## src/rtl/lsu_mem_pkg.sv

```systemverilog
// Shared definitions for the load/store unit memory stage.
//   XLEN            : datapath width (64)
//   SZ_B..SZ_D      : req_size encodings (byte, half, word, double)
//   EXC_*           : resp_exc codes
//   lsu_state_e     : FSM state encoding (IDLE -> MEM -> RESP)
//   size_bytes()    : number of bytes covered by a size encoding
package lsu_mem_pkg;

  localparam int XLEN = 64;

  localparam logic [1:0] SZ_B = 2'd0;
  localparam logic [1:0] SZ_H = 2'd1;
  localparam logic [1:0] SZ_W = 2'd2;
  localparam logic [1:0] SZ_D = 2'd3;

  localparam logic [1:0] EXC_NONE     = 2'd0;
  localparam logic [1:0] EXC_MISALIGN = 2'd1;
  localparam logic [1:0] EXC_ACCESS   = 2'd2;

  typedef enum logic [1:0] {
    ST_IDLE = 2'd0,
    ST_MEM  = 2'd1,
    ST_RESP = 2'd2
  } lsu_state_e;

  // 1, 2, 4 or 8 bytes for SZ_B..SZ_D
  function automatic logic [3:0] size_bytes(input logic [1:0] size);
    return 4'd1 << size;
  endfunction

endpackage

```

## src/rtl/lsu_load_ext.sv

```systemverilog
// Combinational load-data extension.
// Ports:
//   size        in  2     access size (SZ_B..SZ_D)
//   is_unsigned in  1     1 = zero-extend, 0 = sign-extend
//   raw         in  XLEN  RAM read data, lowest byte at bit 0
//   ext         out XLEN  extended result
module lsu_load_ext
  import lsu_mem_pkg::*;
(
  input  logic [1:0]      size,
  input  logic            is_unsigned,
  input  logic [XLEN-1:0] raw,
  output logic [XLEN-1:0] ext
);

  always_comb begin
    ext = raw;
    case (size)
      SZ_B: ext = is_unsigned ? {{(XLEN-8){1'b0}}, raw[7:0]}
                              : {{(XLEN-8){raw[7]}}, raw[7:0]};
      SZ_H: ext = is_unsigned ? {{(XLEN-16){1'b0}}, raw[15:0]}
                              : {{(XLEN-16){raw[15]}}, raw[15:0]};
      SZ_W: ext = is_unsigned ? {{(XLEN-32){1'b0}}, raw[31:0]}
                              : {{(XLEN-32){raw[31]}}, raw[31:0]};
      default: ext = raw;
    endcase
  end

endmodule

```

## src/rtl/lsu_mem.sv

```systemverilog
// Load/store unit memory stage: accepts one EX-stage request, performs a
// single-cycle access to a combinational-read data RAM, and returns the
// (extended) load data or an exception code to WB.
// Ports:
//   clk, rst                       clock, synchronous active-high reset
//   req_valid/req_ready            request handshake (ready only in IDLE)
//   req_store, req_size,
//   req_unsigned, req_addr,
//   req_wdata                      request fields
//   ram_addr, ram_wen, ram_ren,
//   ram_byte_en, ram_wdata         RAM control, active only in MEM
//   ram_rdata                      RAM combinational read data
//   resp_valid/resp_ready          response handshake
//   resp_rdata, resp_exc           response payload
module lsu_mem
  import lsu_mem_pkg::*;
#(
  parameter int RAM_SIZE    = 8192,
  parameter int ALIGN_CHECK = 1
) (
  input  logic            clk,
  input  logic            rst,
  input  logic            req_valid,
  output logic            req_ready,
  input  logic            req_store,
  input  logic [1:0]      req_size,
  input  logic            req_unsigned,
  input  logic [XLEN-1:0] req_addr,
  input  logic [XLEN-1:0] req_wdata,
  output logic [XLEN-1:0] ram_addr,
  output logic            ram_wen,
  output logic            ram_ren,
  output logic [7:0]      ram_byte_en,
  output logic [XLEN-1:0] ram_wdata,
  input  logic [XLEN-1:0] ram_rdata,
  output logic            resp_valid,
  input  logic            resp_ready,
  output logic [XLEN-1:0] resp_rdata,
  output logic [1:0]      resp_exc
);

  lsu_state_e state_reg, state_next;

  logic            store_reg;
  logic [1:0]      size_reg;
  logic            unsigned_reg;
  logic [XLEN-1:0] addr_reg;
  logic [XLEN-1:0] wdata_reg;
  logic [XLEN-1:0] rdata_reg;
  logic [1:0]      exc_reg;

  // ---------------------------------------------------------------
  // Fault detection on the incoming request
  // ---------------------------------------------------------------
  logic [3:0]      req_bytes;
  logic            misaligned;
  logic [XLEN:0]   req_end;
  logic            out_of_range;
  logic [1:0]      fault_exc;

  assign req_bytes    = size_bytes(req_size);
  assign misaligned   = (ALIGN_CHECK != 0) &&
                        ((req_addr & XLEN'(req_bytes - 4'd1)) != '0);
  // One extra bit so addresses near 2^XLEN cannot wrap into range
  assign req_end      = {1'b0, req_addr} + (XLEN+1)'(req_bytes);
  assign out_of_range = req_end > (XLEN+1)'(RAM_SIZE);
  assign fault_exc    = misaligned   ? EXC_MISALIGN :
                        out_of_range ? EXC_ACCESS   : EXC_NONE;

  logic accept;
  logic mem_active;

  // ---------------------------------------------------------------
  // Byte lanes: lane gi enabled when gi < access size in bytes
  // ---------------------------------------------------------------
  logic [7:0] lane_en;
  for (genvar gi = 0; gi < 8; gi++) begin : g_lane
    assign lane_en[gi] = (4'(gi) < size_bytes(size_reg));
  end

  logic [XLEN-1:0] load_ext;

  lsu_load_ext u_load_ext (
    .size        (size_reg),
    .is_unsigned (unsigned_reg),
    .raw         (ram_rdata),
    .ext         (load_ext)
  );

  // ---------------------------------------------------------------
  // Next state and outputs
  // ---------------------------------------------------------------
  always_comb begin
    state_next = state_reg;
    req_ready  = 1'b0;
    resp_valid = 1'b0;
    accept     = 1'b0;
    case (state_reg)
      ST_IDLE: begin
        req_ready = 1'b1;
        if (req_valid) begin
          accept     = 1'b1;
          state_next = (fault_exc != EXC_NONE) ? ST_RESP : ST_MEM;
        end
      end
      ST_MEM:  state_next = ST_RESP;
      ST_RESP: begin
        resp_valid = 1'b1;
        if (resp_ready) state_next = ST_IDLE;
      end
      default: state_next = ST_IDLE;
    endcase
  end

  // Reset during MEM must not let the pending write reach the RAM on the
  // reset edge, so the RAM strobes are gated by rst combinationally.
  assign mem_active  = (state_reg == ST_MEM) && !rst;
  assign ram_ren     = mem_active && !store_reg;
  assign ram_wen     = mem_active &&  store_reg;
  assign ram_addr    = mem_active ? addr_reg  : '0;
  assign ram_wdata   = mem_active ? wdata_reg : '0;
  assign ram_byte_en = mem_active ? lane_en   : 8'h00;

  assign resp_rdata  = rdata_reg;
  assign resp_exc    = exc_reg;

  // ---------------------------------------------------------------
  // State and datapath registers
  // ---------------------------------------------------------------
  always_ff @(posedge clk) begin
    if (rst) begin
      state_reg    <= ST_IDLE;
      store_reg    <= 1'b0;
      size_reg     <= SZ_B;
      unsigned_reg <= 1'b0;
      addr_reg     <= '0;
      wdata_reg    <= '0;
      rdata_reg    <= '0;
      exc_reg      <= EXC_NONE;
    end else begin
      state_reg <= state_next;
      if (accept) begin
        store_reg    <= req_store;
        size_reg     <= req_size;
        unsigned_reg <= req_unsigned;
        addr_reg     <= req_addr;
        wdata_reg    <= req_wdata;
        exc_reg      <= fault_exc;
        // stores and faults report zero data
        rdata_reg    <= '0;
      end
      if (state_reg == ST_MEM && !store_reg) begin
        rdata_reg <= load_ext;
      end
    end
  end

endmodule

```

## config.mk

```make
export PLATFORM = asap7
export DESIGN_NAME = lsu_mem
export DESIGN_NICKNAME = d
export VERILOG_FILES = /design/src/rtl/lsu_mem_pkg.sv /design/src/rtl/lsu_load_ext.sv /design/src/rtl/lsu_mem.sv
export SDC_FILE = /design/constraint.sdc
export NUM_CORES = 1
export LEC_CHECK = 0
export BUFFER_PORTS_ARGS = -buffer_cell BUFx2_ASAP7_75t_R
export CAP_MARGIN = 20
export CELL_PAD_IN_SITES_DETAIL_PLACEMENT = 0
export CELL_PAD_IN_SITES_GLOBAL_PLACEMENT = 2
export CORE_MARGIN = 1.2
export CORE_UTILIZATION = 30
export CORNER = WC
export CTS_BUF_LIST = BUFx8_ASAP7_75t_R
export DETAILED_ROUTE_END_ITERATION = 10
export PLACE_DENSITY = 0.82
export SKIP_CTS_REPAIR_TIMING = 1
export SLEW_MARGIN = 25
export SYNTH_ARGS = -nofsm -noshare
export SYNTH_HDL_FRONTEND = slang
export SYNTH_HIERARCHICAL = 1
export SYNTH_MINIMUM_KEEP_SIZE = 0
export SYNTH_SLANG_ARGS = --single-unit
```

## constraint.sdc

```tcl
# times in ps, capacitances in fF
create_clock -name clk -period 640 [get_ports clk]
set_clock_uncertainty 5 [all_clocks]
set_input_delay 32 -clock clk [delete_from_list [all_inputs] [get_ports clk]]
set_output_delay 32 -clock clk [all_outputs]
set_load 2 [all_outputs]
```

==> results of run 1 <==
-- cells by family (layout without fill, tap and decap cells) --
group / count (synthesis) / in the layout / share of synthesized area (%)
XOR/XNOR: 33 / 33 / 3.09
flip-flops: 200 / 200 / 33.9
buffers and inverters: 419 / 887 / 16.5
AO/OA/AOI/OAI: 299 / 299 / 21.4
AND/OR/NAND/NOR: 463 / 463 / 25.1
-- path summary, 6_finish.rpt --
| check | depth (start not counted) | to | startpoint |
|---|---|---|---|
| worst max-delay path | 7 | ram_ren | state_reg[0] |
| worst min-delay path | 3 | addr_reg[59] | req_addr[59] |
| worst max register to register | 4 | resp_rdata[51] | state_reg[0] |
| worst min register to register | 2 | resp_rdata[22] | resp_rdata[22] |
-- Yosys cell counts, types with 2 or more instances --
master / instances
AO22x1: 6
AO31x2: 3
AND2x2: 31
NAND3x1: 6
OA22x2: 2
XNOR2x1: 2
OR4x1: 8
AND3x1: 37
NOR3x1: 3
XNOR2x2: 16
BUFx3: 5
AO32x1: 65
INVx1: 100
OAI21x1: 2
NAND2x1: 143
AND5x1: 21
AO21x1: 18
OR5x1: 2
OA211x2: 141
AOI21x1: 8
AND4x2: 10
BUFx2: 303
DFFHQNx1: 200
OR3x1: 6
BUFx6f: 10
OR2x2: 4
OA21x2: 5
AO22x2: 10
AND4x1: 57
AOI211x1: 3
XOR2x2: 15
AO221x2: 30
AO221x1: 2
NOR2x1: 134
-- metal layers --
layer  part of all wire (%)  GRT usage, %  vias up
M7                        0             0        -
M6                        0             0        2
M5                      4.6          3.37        2
M4                       11          4.33      248
M3                       47          16.1     1052
M2                       37          18.2     8001
M1                        -             -     5677
-- stage by stage --
step | hold WS [ps] | total power, mW | setup WS [ps] | instance area (µm²) | utilization [%]
global route | 0.202 | 0.699 | 42.4 | 215 | 37.9
floorplan | 18.3 | 0.440 | 18.9 | 172 | -
finish | 9.63 | 0.677 | 71.1 | 215 | 37.9
CTS | -53.9 | 0.658 | 49.1 | 194 | 34.2
detailed placement | 65.4 | 0.457 | 12.5 | 188 | 33.2
global placement | 64.3 | 0.457 | 14.3 | 188 | 33.2
-- worst register-to-register path, delay by kind of cell (launching register included) --
kind                   cells  stage delay [ps]
AO/OA/AOI/OAI              1               81
flip-flops                 1              108
buffers and inverters      1               80
AND/OR/NAND/NOR            2              216
-- area by class of cell --
class                      count  area share, %
timing repair buffer         754           26.2
tap                          176           2.39
clock buffer                  19           1.55
sequential                   200           27.1
inverter                     101           2.09
multi-input combinational    795           39.7
clock inverter                13          0.983
-- power groups by stage --
| stage | logic (mW) | registers, mW | clock network (mW) |
|---|---|---|---|
| 2_1_floorplan | 0.105 | 0.335 | 0 |
| 3_3_place_gp | 0.121 | 0.336 | 0 |
| 3_5_place_dp | 0.121 | 0.336 | 0 |
| 4_1_cts | 0.122 | 0.326 | 0.210 |
| 5_1_grt | 0.153 | 0.327 | 0.219 |
| 6_report | 0.146 | 0.326 | 0.206 |
-- cells in the final DEF (no fill, tap or decap), types with 15 or more instances in the layout --
master	count
BUFx2	737
OA211x2	141
BUFx8	19
AND4x1	57
AND5x1	21
DFFHQNx1	200
AND3x1	37
AO21x1	18
NAND2x1	143
AND2x2	31
AO221x2	30
XNOR2x2	16
INVx1	99
XOR2x2	15
NOR2x1	134
AO32x1	65
==> results.txt, run 1 <==
Post-Route Setup TNS - 0 ps
Cell count after synthesis - 1414
Slew Viols, Final - 0
Die H - 26.4 µm
Routed length on M2 - 1.94 mm
Root buf cell - BUFx8
CTS Buf Count - 17
Vias in the first global route - 12347
Maximum vdd drop - 1130 µV
Area contributors post-synth - DFFHQNx1, BUFx2, OA211x2
Placer Congestion - 0.605
Routed WL per cell - 2.55 µm
Worst reg2reg setup slack - 138 ps
Final hold violations - 0
Slew margin rel. - 27.7%
Period minus WS final - 569 ps
Internal power - 0.480 mW
Max-cap violations - 0
FF+latch area - 58.3 µm²
Share of post-route cells with drive strength above 1 - 56.2%
RSZ-0062 raised after global routing - false
Vias - 14982
Row cnt - 88
Worst path bufs/invs - 5
Number of diodes - 0
Fillcell total - 2708
PwrDens - 3150 nW/µm²
Synthesized area - 172 µm²
Initial Util - 30.3%
Count of final setup violators - 0
Combinational share of power - 21.5%
Clk pin slew, worst setup/hold paths - 32 ps
Bufs on Longest Clock Path - 2
Net Sw Power - 0.194 mW
Required @ worst endpoint - 603 ps
Core footprint - 567 µm²
Fraction of registers with async set/reset - 0%
CP Data Arrival Time - 532 ps
Total GRT Usage - 8.55%
Register bit total from synthesis - 200
Final WL - 5.26 mm
Pre-Repair DR Iteration Count - 5
Register area share after synthesis - 33.9%
Fmax - 1760 MHz
Register share of total power - 48.1%
Max stage delay cell, worst path - DFFHQNx1
CTS tree - built
Outcome - complete, no violations
Top cell by count, worst path - BUFx12f
M4 WL - 576 µm
First-pass GRT wire length - 7.43 mm
Die X - 26.4 µm
Cell Chain, Critical Path - INVx1 -> AND3x1 -> BUFx3 -> BUFx12f -> BUFx12f -> AND2x2 -> BUFx2
Vias/cell - 7.28
Ys Warns - 33
Startpoint types - register
Main synth FF type - DFFHQNx1
Fin nets - 2069
# port buffers - 405
Avg Cell Area, Syn - 0.122 µm²
WS Path Type - reg -> out
Final ANT Viol Nets - 0
Residual DRC - 0
Wire length on M3 - 2.49 mm
Endpoint type of the worst setup path - output pin
Period Utilization, post-route - 88.9%
Leading area contributor after synthesis - DFFHQNx1
Clock power frac - 30.4%
Initial drt markers - 350
Lkg Pwr - 2690 nW
Multi-input gate area in the final layout - 85.3 µm²
Largest net degree at the start of global routing - 82
CP peak stage delay - 109 ps
Worst hold path class - in -> reg
Area share of the largest cell type after synthesis - 33.9%
Layout Cells excl Fill - 2058
Hpwl dp - 3.86 mm
Number of H-tree levels - 4
Cell family with most CP delay - buffers and inverters
Die ar. - 694 µm²
Slew @ Worst Pin - 232 ps
Skew-Pair Late Insertion Delay - 106 ps
# IOs - 406
Syn_nets - 1614
Dpl cells - 1743
Synthesis-to-finish area growth - 25.0%
Yosys cell types - 40
Crit path max fanout - 32
Net Sw Frac - 28.7%
Clock sink count - 200
Global route overflow - 0
Note: power is estimated with default switching activity, not from simulation.
==> run 2: changes to the inputs <==
Settings changed: RECOVER_POWER set to 25.
==> results.txt, run 2 (synthesis gave the netlist of run 1 again) <==
Outcome - complete, no violations
Layout Cells excl Fill - 2058 (unchanged)
Die X - 26.4 µm (unchanged)
Required @ worst endpoint - 603 ps (about the same)
Final WL - 5.26 mm (about the same)
# port buffers - 405 (unchanged)
Placer Congestion - 0.605 (unchanged)
# IOs - 406 (unchanged)
Max-cap violations - 0 (unchanged)
Overall Power - 0.678 mW (about the same)
Slew @ Worst Pin - 256 ps (+24.6 ps)
Core footprint - 567 µm² (unchanged)
Commonest non-fill, non-tap cell in the layout - BUFx2
Lkg Pwr - 2680 nW (-0.18%)
Initial Util - 30.3% (unchanged)
Maximum vdd drop - 1140 µV (+0.51%)
Finished layout cell area - 215 µm² (about the same)
Startpoint types - register
Period minus WS final - 582 ps (+13.2 ps)
Register share of total power - 48.1% (about the same)
Most frequent cells in the layout - BUFx2, DFFHQNx1, NAND2x1, OA211x2, NOR2x1
WS Path Type - reg -> out
Post-DP Area - 188 µm² (unchanged)
Total GRT Usage - 8.55% (unchanged)
CTS Buf Count - 17 (unchanged)
Synthesis-to-finish area growth - 24.9% (about the same)
Die H - 26.4 µm (unchanged)
Largest net degree at the start of global routing - 82 (unchanged)
Vias - 14969 (-0.087%)
Final ANT Viol Nets - 0 (unchanged)
Period Utilization, post-route - 90.9% (+2.1 points)
Die ar. - 694 µm² (unchanged)
Hpwl dp - 3.86 mm (unchanged)
Bufs on Longest Clock Path - 2 (unchanged)
Routed WL per cell - 2.55 µm (about the same)
Clk pin slew, worst setup/hold paths - 32 ps (about the same)
PwrDens - 3150 nW/µm² (+0.12%)
Net Sw Frac - 28.7% (+0.037 points)
Slew margin rel. - 20.0% (-7.7 points)
Count of final setup violators - 0 (unchanged)
CP Data Arrival Time - 545 ps (+13 ps)
Global route overflow - 0 (unchanged)
Worst hold path class - in -> reg
Pre-Repair DR Iteration Count - 4 (-1)
Row cnt - 88 (unchanged)
Dpl cells - 1743 (unchanged)
Pre-CTS worst setup slack - 12.5 ps (unchanged)
Share of post-route cells with drive strength above 1 - 56.2% (unchanged)
Combinational share of power - 21.5% (about the same)
Worst setup margin - 57.9 ps (-13.2 ps)
Crit path max fanout - 32 (unchanged)
Slew Viols, Final - 0 (unchanged)
Residual DRC - 0 (unchanged)
Max stage delay cell, worst path - DFFHQNx1
Skew-Pair Late Insertion Delay - 106 ps (about the same)
Endpoint type of the worst setup path - output pin
Number of H-tree levels - 4 (unchanged)
Fmax - 1720 MHz (-2.3%)
Post-Route Setup TNS - 0 ps (unchanged)
Fin nets - 2069 (unchanged)
Root buf cell - BUFx8
Number of diodes - 0 (unchanged)
Net Sw Power - 0.195 mW (+0.17%)
Core Util, Final - 37.9% (about the same)
RSZ-0062 raised after global routing - false
Initial drt markers - 354 (+1.1%)
Worst reg2reg setup slack - 102 ps (-36 ps)
CP peak stage delay - 109 ps (about the same)
Clock power frac - 30.5% (about the same)
Vias in the first global route - 12347 (unchanged)
Cell Chain, Critical Path - INVx1 -> AND3x1 -> BUFx2 -> BUFx12f -> BUFx12f -> AND2x2 -> BUFx2
CTS tree - built
Vias/cell - 7.27 (about the same)
Internal power - 0.480 mW (about the same)
Hold WS - 9.51 ps (-0.122 ps)
Final hold violations - 0 (unchanged)
First-pass GRT wire length - 7.43 mm (unchanged)
Clock sink count - 200 (unchanged)
[run 2: changes by cell type in the layout (fill, tap and decap cells not counted)]
cell,delta
BUFx2,+3
BUFx3,-1
BUFx6f,-2
[run 2: routing by layer]
metal,wire length (µm),track usage [%]
M7,0,0
M6,0,0
M5,243,3.37
M4,564,4.33
M3,2490,16.1
M2,1960,18.2
[run 2: worst paths after layout]
kind	startpoint	endpoint	depth (start not counted)
worst min-delay path	req_addr[59]	addr_reg[59]	3
worst max-delay path	state_reg[0]	ram_ren	7
worst max register to register	state_reg[0]	addr_reg[9]	6
worst min register to register	resp_rdata[22]	resp_rdata[22]	2
[run 2: critical path, delay by kind of cell, from the launching register on]
kind,cells,cell delay (ps)
AND/OR/NAND/NOR,2,92
flip-flops,1,109
buffers and inverters,5,226
[run 2: layout make-up]
type	instances	area, µm²
inverter	101	4.49
timing repair buffer	754	56.2
fill	2709	352
multi-input combinational	795	85.3
sequential	200	58.3
clock inverter	13	2.11
tap	176	5.13
clock buffer	19	3.32
[run 2: power by group through the flow]
stage	clock, mW	sequential, mW	combinational (mW)
after floorplan	0	0.335	0.105
after global placement	0	0.336	0.121
after detailed placement	0	0.336	0.121
after CTS	0.210	0.326	0.122
after global routing	0.219	0.327	0.153
final	0.206	0.326	0.145
==> run 3: changes to the inputs <==
Settings changed: ABC_AREA set to 1, PLACE_DENSITY 0.82 to 0.81.
==> results.txt, run 3 <==
Outcome - complete, no violations
Required @ worst endpoint - 715 ps (+112 ps)
Fillcell total - 3510 (+30%)
Endpoint type of the worst setup path - register
Placer Congestion - 0.577 (-4.6%)
Yosys cell types - 35 (-13%)
Share of post-route cells with drive strength above 1 - 54.3% (-1.9 points)
RSZ-0062 raised after global routing - false
Root buf cell - BUFx8
Max-cap violations - 0 (unchanged)
Net Sw Frac - 32.2% (+3.4 points)
# IOs - 406 (unchanged)
Dominant cell by count in the synthesized netlist - INVx1
Skew-Pair Late Insertion Delay - 104 ps (-2 ps)
Vias - 18191 (+22%)
Finished layout cell area - 271 µm² (+26%)
Ys Warns - 33 (unchanged)
Crit path max fanout - 5 (-84%)
Commonest non-fill, non-tap cell in the layout - BUFx2
Period Utilization, post-route - 93.9% (+3.0 points)
Number of H-tree levels - 4 (unchanged)
Pre-Repair DR Iteration Count - 4 (unchanged)
WS Path Type - in -> reg
Initial Util - 30.4% (+0.044 points)
Combinational share of power - 29.3% (+7.8 points)
Initial drt markers - 199 (-44%)
Main synth FF type - DFFHQNx1
CP Data Arrival Time - 676 ps (+131 ps)
Post-DP Area - 233 µm² (+24%)
Final hold violations - 0 (unchanged)
Worst reg2reg setup slack - 134 ps (+32 ps)
Overall Power - 0.780 mW (+15%)
Clock sink count - 200 (unchanged)
Leading area contributor after synthesis - DFFHQNx1
Internal power - 0.525 mW (+9.4%)
Cell count after synthesis - 1853 (+31%)
Syn_nets - 2053 (+27%)
FF+latch area - 58.3 µm² (unchanged)
Largest net degree at the start of global routing - 101 (+23%)
Register area share after synthesis - 28.4% (-5.5 points)
Avg Cell Area, Syn - 0.111 µm² (-8.9%)
Net Sw Power - 0.251 mW (+29%)
Slew @ Worst Pin - 231 ps (-25.1 ps)
Register bit total from synthesis - 200 (unchanged)
Final WL - 6.43 mm (+22%)
CTS tree - built
Count of final setup violators - 0 (unchanged)
Bufs on Longest Clock Path - 2 (unchanged)
Worst setup path start - req_size[0]
Core footprint - 676 µm² (+19%)
CTS Buf Count - 17 (unchanged)
PwrDens - 2870 nW/µm² (-8.8%)
R2R cell count - 7 (+1)
Worst setup path end - state_reg[1]
Area share of the largest cell type after synthesis - 28.4% (-5.5 points)
Hpwl dp - 4.80 mm (+24%)
Synthesized area - 205 µm² (+19%)
Die ar. - 816 µm² (+18%)
RR Startpoint - state_reg[1]
Clock power frac - 29.0% (-1.5 points)
Die H - 28.6 µm (+8.4%)
Multi-input gate area in the final layout - 118 µm² (+38%)
Fin nets - 2753 (+33%)
Fmax - 1660 MHz (-3.2%)
Slew Viols, Final - 0 (unchanged)
Global route overflow - 0 (unchanged)
Synthesis-to-finish area growth - 32.1%
Maximum vdd drop - 1320 µV (+16%)
Commonest cells post-synth - INVx1, OA21x2, DFFHQNx1
Routed WL per cell - 2.29 µm (-10%)
Slew margin rel. - 27.8% (+7.9 points)
Die X - 28.6 µm (+8.4%)
Worst hold path class - in -> reg
Fraction of registers with async set/reset - 0% (unchanged)
Residual DRC - 0 (unchanged)
Vias in the first global route - 14987 (+21%)
Lkg Pwr - 3520 nW (+31%)
Period minus WS final - 601 ps (+19.2 ps)
# port buffers - 405 (unchanged)
Number of diodes - 0 (unchanged)
Reg-to-reg endpoint - wdata_reg[26]
Core Util, Final - 40.1% (+2.2 points)
Vias/cell - 6.48 (-11%)
Final ANT Viol Nets - 0 (unchanged)
Clk pin slew, worst setup/hold paths - 32 ps (about the same)
Total GRT Usage - 8.91% (+0.36 points)
Register share of total power - 41.8% (-6.3 points)
Most frequent cells in the layout - BUFx2, INVx1, OA21x2, DFFHQNx1, AND2x2
Area contributors post-synth - DFFHQNx1, OA21x2, AND2x2
Row cnt - 96 (+9.1%)
First-pass GRT wire length - 9.07 mm (+22%)
Startpoint types - input pin
==> run 3: how the worst min path moves through the flow <==
stage	cells after the start	slack [ps]	endpoint	start
6_report	5	8	resp_rdata[59]	ram_rdata[59]
3_5_place_dp	2	64	resp_rdata[2]	ram_rdata[2]
3_3_place_gp	2	63	resp_rdata[3]	ram_rdata[3]
2_1_floorplan	2	40	resp_exc[1]	rst
5_1_grt	4	-0.1	wdata_reg[22]	req_wdata[22]
4_1_cts	2	-58	resp_rdata[2]	ram_rdata[2]
==> run 3: metal layers <==
metal / track usage (%) / wire length [µm]
M6: 0 / 0
M2: 20.9 / 2660
M5: 3.24 / 261
M7: 0 / 0
M4: 3.54 / 567
M3: 16.2 / 2940
==> run 3: per-stage QoR <==
stage               hold slack (ps)  setup TNS [ps]  setup slack, ps  std cells
floorplan                      40.2               0             57.3       1853
global placement               63.2               0             2.58       2366
global route                 -0.101               0             26.3       2807
CTS                           -57.9               0             61.3       2400
finish                         7.77               0             38.8       2807
detailed placement             63.6           -14.2            -8.71       2368
==> run 3: cell type report <==
type / count / area share [%]
clock inverters: 14 / 1.41
clock buffers: 18 / 1.16
well taps: 241 / 2.59
flip-flops and latches: 200 / 21.5
repair buffers: 860 / 24.1
multi-input cells: 1122 / 43.6
inverters: 352 / 5.72
==> run 3: power by group through the flow <==
stage	registers [mW]	logic (mW)	clock network [mW]
global route	0.326	0.240	0.241
global placement	0.337	0.188	0
detailed placement	0.337	0.189	0
floorplan	0.336	0.148	0
CTS	0.326	0.190	0.231
finish	0.326	0.228	0.226
==> run 3: worst max-delay path: stages <==
cell      delay (ps)
BUFx2             25
BUFx2             37
INVx2             22
AOI211x1          65
BUFx2             60
NAND2x1           20
OAI21x1           28
NAND2x1           52
NOR2x1            54
NOR2x1            27
NOR2x1            22
NAND2x1           34
NOR2x1            30
NAND3x1           29
NOR2x1            26
NAND3x1           35
AOI21x1           24
OAI21x1           20
BUFx2             29
==> run 3: kinds of logic (layout without fill, tap and decap cells) <==
kind of cell / after synthesis / after routing / synth area share (%)
xor+xnor: 37 / 37 / 2.90
buf+inv: 531 / 1244 / 14.1
flops: 200 / 200 / 28.4
simple gates: 644 / 644 / 31.3
compound gates: 441 / 441 / 23.3
